`config.mk`:
```
export PLATFORM = asap7
export DESIGN_NAME = param_sync_fifo
export DESIGN_NICKNAME = d
export VERILOG_FILES = /design/src/rtl/param_sync_fifo.sv
export SDC_FILE = /design/constraint.sdc
export NUM_CORES = 1
export LEC_CHECK = 0
export ABC_AREA = 1
export BUFFER_PORTS_ARGS = -buffer_cell BUFx2_ASAP7_75t_R
export CAP_MARGIN = 10
export CELL_PAD_IN_SITES_DETAIL_PLACEMENT = 1
export CELL_PAD_IN_SITES_GLOBAL_PLACEMENT = 2
export CORE_MARGIN = 0.5
export CORE_UTILIZATION = 40
export CORNER = BC
export DETAILED_ROUTE_END_ITERATION = 6
export PLACE_DENSITY = 0.77
export SYNTH_ARGS = -nofsm -noshare
export SYNTH_HDL_FRONTEND = slang
export SYNTH_SLANG_ARGS = --single-unit
export TNS_END_PERCENT = 50
```
`constraint.sdc`:
```
# times in ps, capacitances in fF
create_clock -name clk -period 540 [get_ports clk]
set_clock_uncertainty 20 [all_clocks]
set_input_delay 81 -clock clk [delete_from_list [all_inputs] [get_ports clk]]
set_output_delay 81 -clock clk [all_outputs]
set_load 1 [all_outputs]
```
`src/rtl/param_sync_fifo.sv`:
```
// param_sync_fifo
// Single-clock FIFO with parameterised width and depth. It has independent
// read and write ports that can both fire in the same cycle, and an occupancy
// count. It also provides programmable almost-full/almost-empty flags,
// registered read data with a valid strobe, and sticky overflow/underflow
// flags.
// Pointers carry one extra wrap bit, so that full and empty can be told apart
// without a separate occupancy register.

module param_sync_fifo #(
    parameter int WIDTH      = 32,
    parameter int DEPTH      = 8,
    parameter int AFULL_LVL  = DEPTH - 2,
    parameter int AEMPTY_LVL = 2
) (
    input  logic                       clk,
    input  logic                       reset,
    input  logic                       wr_en,
    input  logic [WIDTH-1:0]           wr_data,
    input  logic                       rd_en,
    output logic [WIDTH-1:0]           rd_data,
    output logic                       rd_valid,
    output logic                       full,
    output logic                       empty,
    output logic                       almost_full,
    output logic                       almost_empty,
    output logic [$clog2(DEPTH):0]     count,
    output logic                       overflow,
    output logic                       underflow,
    input  logic                       clr_err
);

    localparam int AW = $clog2(DEPTH);

    // Thresholds resized to the pointer width so the compares stay same-width.
    localparam logic [AW:0] DEPTH_C  = DEPTH[AW:0];
    localparam logic [AW:0] AFULL_C  = AFULL_LVL[AW:0];
    localparam logic [AW:0] AEMPTY_C = AEMPTY_LVL[AW:0];

    logic [WIDTH-1:0] mem_q [DEPTH];
    logic [WIDTH-1:0] mem_d [DEPTH];

    logic [AW:0]      wptr_q, wptr_d;
    logic [AW:0]      rptr_q, rptr_d;
    logic [WIDTH-1:0] rd_data_q, rd_data_d;
    logic             rd_valid_q, rd_valid_d;
    logic             overflow_q, overflow_d;
    logic             underflow_q, underflow_d;

    logic [AW:0]      count_w;
    logic [AW-1:0]    waddr;
    logic [AW-1:0]    raddr;
    logic             wr_acc;
    logic             rd_acc;

    // Status is derived from the pointers alone, never from the request inputs.
    always_comb begin
        count_w      = wptr_q - rptr_q;
        waddr        = wptr_q[AW-1:0];
        raddr        = rptr_q[AW-1:0];
        full         = (count_w == DEPTH_C);
        empty        = (count_w == '0);
        almost_full  = (count_w >= AFULL_C);
        almost_empty = (count_w <= AEMPTY_C);
    end

    // Accept logic. A write into a full FIFO is allowed when a read frees a
    // slot in the same cycle. A read into an empty FIFO is always rejected,
    // even if a write arrives in that cycle, because there is no write-through.
    always_comb begin
        rd_acc = rd_en && !empty;
        wr_acc = wr_en && (!full || rd_en);
    end

    // Pointer advance on accepted operations.
    always_comb begin
        wptr_d = wptr_q;
        rptr_d = rptr_q;
        if (wr_acc) wptr_d = wptr_q + 1'b1;
        if (rd_acc) rptr_d = rptr_q + 1'b1;
    end

    // Storage write. When the FIFO is full and a read and a write happen
    // together, the slot being written is the one the read is vacating. The
    // read takes the old word from mem_q, so the two do not collide.
    always_comb begin
        mem_d = mem_q;
        if (wr_acc) mem_d[waddr] = wr_data;
    end

    // Registered read port: capture on accept, otherwise hold data and drop valid.
    always_comb begin
        rd_data_d  = rd_data_q;
        rd_valid_d = rd_acc;
        if (rd_acc) rd_data_d = mem_q[raddr];
    end

    // Sticky error flags. If a new reject and clr_err arrive together, the
    // reject wins.
    always_comb begin
        overflow_d  = overflow_q;
        underflow_d = underflow_q;
        if (clr_err) begin
            overflow_d  = 1'b0;
            underflow_d = 1'b0;
        end
        if (wr_en && !wr_acc) overflow_d  = 1'b1;
        if (rd_en && !rd_acc) underflow_d = 1'b1;
    end

    // Control state, synchronously reset.
    always_ff @(posedge clk) begin
        if (reset) begin
            wptr_q      <= '0;
            rptr_q      <= '0;
            rd_data_q   <= '0;
            rd_valid_q  <= 1'b0;
            overflow_q  <= 1'b0;
            underflow_q <= 1'b0;
        end else begin
            wptr_q      <= wptr_d;
            rptr_q      <= rptr_d;
            rd_data_q   <= rd_data_d;
            rd_valid_q  <= rd_valid_d;
            overflow_q  <= overflow_d;
            underflow_q <= underflow_d;
        end
    end

    // Storage array. It is not reset, and writes are blocked while reset is high.
    always_ff @(posedge clk) begin
        if (!reset) mem_q <= mem_d;
    end

    assign rd_data   = rd_data_q;
    assign rd_valid  = rd_valid_q;
    assign count     = count_w;
    assign overflow  = overflow_q;
    assign underflow = underflow_q;

endmodule
```
After elaboration in Yosys (flattened, before gate mapping)
Index checks and enable logic that the tools add are counted.
- bitwise gates (word level): 3
- add/sub/neg operators: 3
- order comparisons: 5
- mux-type cells: 9
- eq/ne operators: 1
- reductions and logical operators: 14
- operators by type and width (kind ; count):
    $bwmux W256 ; 1
    $bmux W32 S3 ; 1
    $demux W32 S3 ; 1
    $mux W32 ; 3
    $add A4 B1 Y4 const B ; 2
    $ge A4 B4 Y1 const B ; 2
    $not A3 Y4 ; 2
    $logic_and A1 B1 Y1 ; 5
    $eq A4 B4 Y1 const B ; 1
    $ge A4 B3 Y1 const B ; 1
    $le A4 B2 Y1 const B ; 1
    $logic_not A1 Y1 ; 4
    $logic_not A4 Y1 ; 1
    $lt A4 B1 Y1 const B ; 1
    $reduce_bool A2 Y1 ; 2
    $sub A4 B4 Y4 ; 1
    $mux W1 ; 3
    $reduce_and A2 Y1 ; 1
    $logic_or A1 B1 Y1 ; 1
    $not A1 Y1 ; 1
- word-level logic and storage cells: 49
- bits of input ports: 37
- flip-flop bits (word level): 299
- output and inout bits: 43

Depth between registers and ports, before layout
- depth in word-level cells: 8
- depth in mapped cells: 14
- depth with buffers taken out: 11

Worst setup path after synthesis
OpenSTA, ideal clock, no wires.
- kind: register -> register
- start point: reg rptr_q[0]
- end point: reg mem_q[86] (netlist bit)
- arrival: 263.4 ps
- required time: 504.6 ps
- setup slack: 241.1 ps
- cell stages (with the launch flop): 15
- cells stage by stage: DFFHQNx1 -> BUFx3 -> INVx2 -> NAND2x1 -> FAx1 -> INVx1 -> NAND3x1 -> AOI21x1 -> OAI21x1 -> OAI21x1 -> NOR2x1 -> BUFx2 -> BUFx2 -> NAND3x1 -> NAND2x1
- longest elaborated chain between the ends: 6
- RTL lines (element ; RTL line ; text):
    from (decl) ; 44 ; logic [AW:0] rptr_q, rptr_d;
    from (signal assigned) ; 122 ; rptr_q <= rptr_d;
    $sub A4 B4 Y4 ; 58 ; count_w = wptr_q - rptr_q;
    $eq A4 B4 Y1 ; 61 ; full = (count_w == DEPTH_C);
    $logic_not A1 Y1 ; 72 ; wr_acc = wr_en && (!full || rd_en);
    $logic_or A1 B1 Y1 ; 72 ;
    $logic_and A1 B1 Y1 ; 72 ;
    $reduce_and A2 Y1 (no source line) ; -- ;
    to (signal assigned) ; 132 ; if (!reset) mem_q <= mem_d;
    to (decl) ; 40 ; logic [WIDTH-1:0] mem_q [DEPTH];
Every way passes these cells.
A chain may end at the register's enable or synchronous reset.

Final worst setup path
- start point: reg rptr_q[0]
- end point: reg mem_q[220] (netlist bit)
The elaborated chain is that of the path after synthesis.

==> impl_results.md <==
- Outcome: complete, no violations
- Setup Viol. Count Final: 0
- # resized after CTS: 0
- Root buffer cell: BUFx8
- Placed standard-cell area: around 250 sq um
- Placed cells: 2,095
- PD cells: approximately 11,000 nW/um^2
- Critical Path RT: approximately 570 ps
- Yosys reg bits: approximately 300
- Area delta synth->final: 2.91%
- Post-route insts no fill: 2,125
- CTS tree: done
- Row cnt: between 90 and 100
- Maximum clock path buffer count: 3
- Die footprint: just under 700 sq um
- Design area: 257 sq um
- Crit Path Class: reg -> reg
- Crit end category: flip-flop
- Pre-Repair DR Iteration Count: 4
- WL/cell: roughly 2.8 um
- Synthesized instance count: ~2,000
- CTS HTree Levels: 1
- Final HPWL DP: 3.47 mm
- Worst-margin pin slew: ~280 ps
- Unrepaired setup endpoints after global routing: false
- Leakage power: approximately 0.15 uW
- Drt first-iter violations: 209
- M4 WL: ~340 um
- Worst Setup Start Kind: flip-flop
- GP Congestion: approximately 0.53
- Synth Net Count: 2,029
- Final hold violations: 0
- Ant diodes: 0
- GRT Total Usage: 0.105
- Sequential share of the synthesized area: 0.350
- Core area: around 620 sq um
- Crit-path max FO: 47
- Initial Util: 0.403
- Pin count of the biggest net entering global routing: roughly 110
- Postcts setup bufs: 0
- Post-Syn Area: about 250 sq um
- Via count of the first global-routing pass: about 16,000
- Nets@finish: between 1,500 and 2,000
- DRC errors left: 0
- Yosys cell types: 22
- Worst EP arrival: 475 ps
- Hold buffer count at cts: 0
- Worst skew pair latency: between 60 and 70 ps
- Rel. slew slack: 0.124
- Slew Limit Fails: 0
- Worst-path clk slew: ~14 ps
- Via count: roughly 17,000
- Die W: around 26 um
- Max Fclk: about 2.3 GHz
- Final Cycle Share: 0.816
- Worst Hold Class: in -> reg
- Port Buffers: 79
- Total of max-cap violations: 0
- Remaining Overflow, GRT: 0
- WL M3: slightly below 3 mm
- Share of layout cells above drive strength 1: 0.196
- Most common cell after layout, fill and taps aside: DFFHQNx1
- Synthesis Warnings: 1
- Syn_area_per_cell: 0.125 sq um
- Final wirelength: approximately 6 mm
- Final ANT Viol Nets: 0
- Io pins: 80
- Fillers: roughly 3,800
- First-pass GRT wire length: about 8.9 mm
- Routed M2 length: about 2.6 mm
- Minimum clock period: 441 ps
- Routed vias/inst: 7.87
- CTS Buf Count: 18
- Most frequent cells in the layout: 297 x DFFHQNx1, 278 x NAND2x1, 271 x INVx1
- Peak supply drop: about 3.4 mV
- Die height: between 20 and 30 um
- Clock Sinks: between 200 and 300
- Setup Total Neg Slack: 0 ps
-- stage by stage --
stage	utilization	setup WS (ps)	power (uW)	hold slack (ps)
after CTS	0.415	133	2940	9.86
after floorplan	-	241	2170	15.1
final	0.415	99.2	2930	13.8
after detailed placement	0.404	129	2310	16.2
after global placement	0.403	93.2	2290	15.9
after global routing	0.415	83.7	3020	11.4
-- final timing paths --
kind	from	end	slack, ps	cells past startpoint
worst min-delay path	clr_err	overflow$_SDFFE_PP0P_	14	3
worst min register to register	rd_data[14]$_SDFFE_PP0P_	rd_data[14]$_SDFFE_PP0P_	16	1
worst max-delay path	rptr_q[0]$_SDFFE_PP0P_	mem_q[220]$_DFFE_PP_	99	12
worst max register to register	rptr_q[0]$_SDFFE_PP0P_	mem_q[220]$_DFFE_PP_	99	12
-- synth_stat cells --
cell type	number	area share
BUFx3	29	0.010
DFFHQNx1	299	0.35
NAND2x1	279	0.098
NAND3x1	193	0.12
NOR2x1	57	0.020
INVx1	274	0.048
OA211x2	65	0.030
AND3x1	5	0.0018
AO21x1	131	0.046
FAx1	1	0.00082
INVx2	5	0.0012
AOI21x1	71	0.033
OA21x2	136	0.056
BUFx2	162	0.047
OAI21x1	260	0.12
NAND2x2	3	0.0018
AND2x2	7	0.0025
XNOR2x2	1	0.00064
BUFx6f	6	0.0035
XOR2x2	4	0.0026
AND4x1	1	0.00041
INVx3	2	0.00058
-- layout make-up --
class	instances	area (sq um)	area share
Clock buffer	28	6.72	0.0262
Timing Repair Buffer	117	9.90	0.0386
Multi-Input combinational cell	1214	135	0.525
Clock inverter	2	0.146	0.000568
Tap cell	184	5.37	0.0209
Inverter	281	12.5	0.0486
Sequential cell	299	87.2	0.340
-- worst max-delay path: stages (launching register included) --
cell	delay (ps)
DFFHQNx3	80
INVx2	16
NAND2x1	14
FAx1	36
OA21x2	23
OAI21x1	11
AOI21x1	16
AOI21x1	16
BUFx12f	19
NAND2x2	43
BUFx6f	34
OAI21x1	17
NAND2x1	14
-- metal layers --
metal / up-vias / part of all wire / GRT usage
M3: 607 / 0.49 / 0.220
M2: 9745 / 0.44 / 0.261
M7: - / 0 / 0
M5: 0 / 0.011 / 0.0110
M1: 6309 / - / -
M6: 0 / 0 / 0
M4: 66 / 0.058 / 0.0146
-- kinds of logic (layout without fill, tap and decap cells) --
logic type | count (synthesis) | after routing | synth area share
buffers and inverters | 478 | 428 | 0.111
AOI/OAI and AO/OA | 663 | 663 | 0.287
DFF | 299 | 299 | 0.350
adders and majority gates | 1 | 1 | 0.000819
and+or+nand+nor | 545 | 545 | 0.248
xor gates and xnor gates | 5 | 5 | 0.00322
-- report_power, final --
| part | leakage [uW] | total (uW) | switching [uW] | internal (uW) |
|---|---|---|---|---|
| clock | 0.00662 | 650 | 307 | 343 |
| sequential | 0.0481 | 1280 | 117 | 1160 |
| combinational | 0.0990 | 999 | 566 | 433 |
-- registers in the layout, summed over array words and instances (netlist names) --
name and flops:
mem_q 256, rd_data 32, rptr_q 4, wptr_q 4, overflow 1, rd_valid 1, underflow 1
Note: power is estimated with default switching activity, not from simulation.
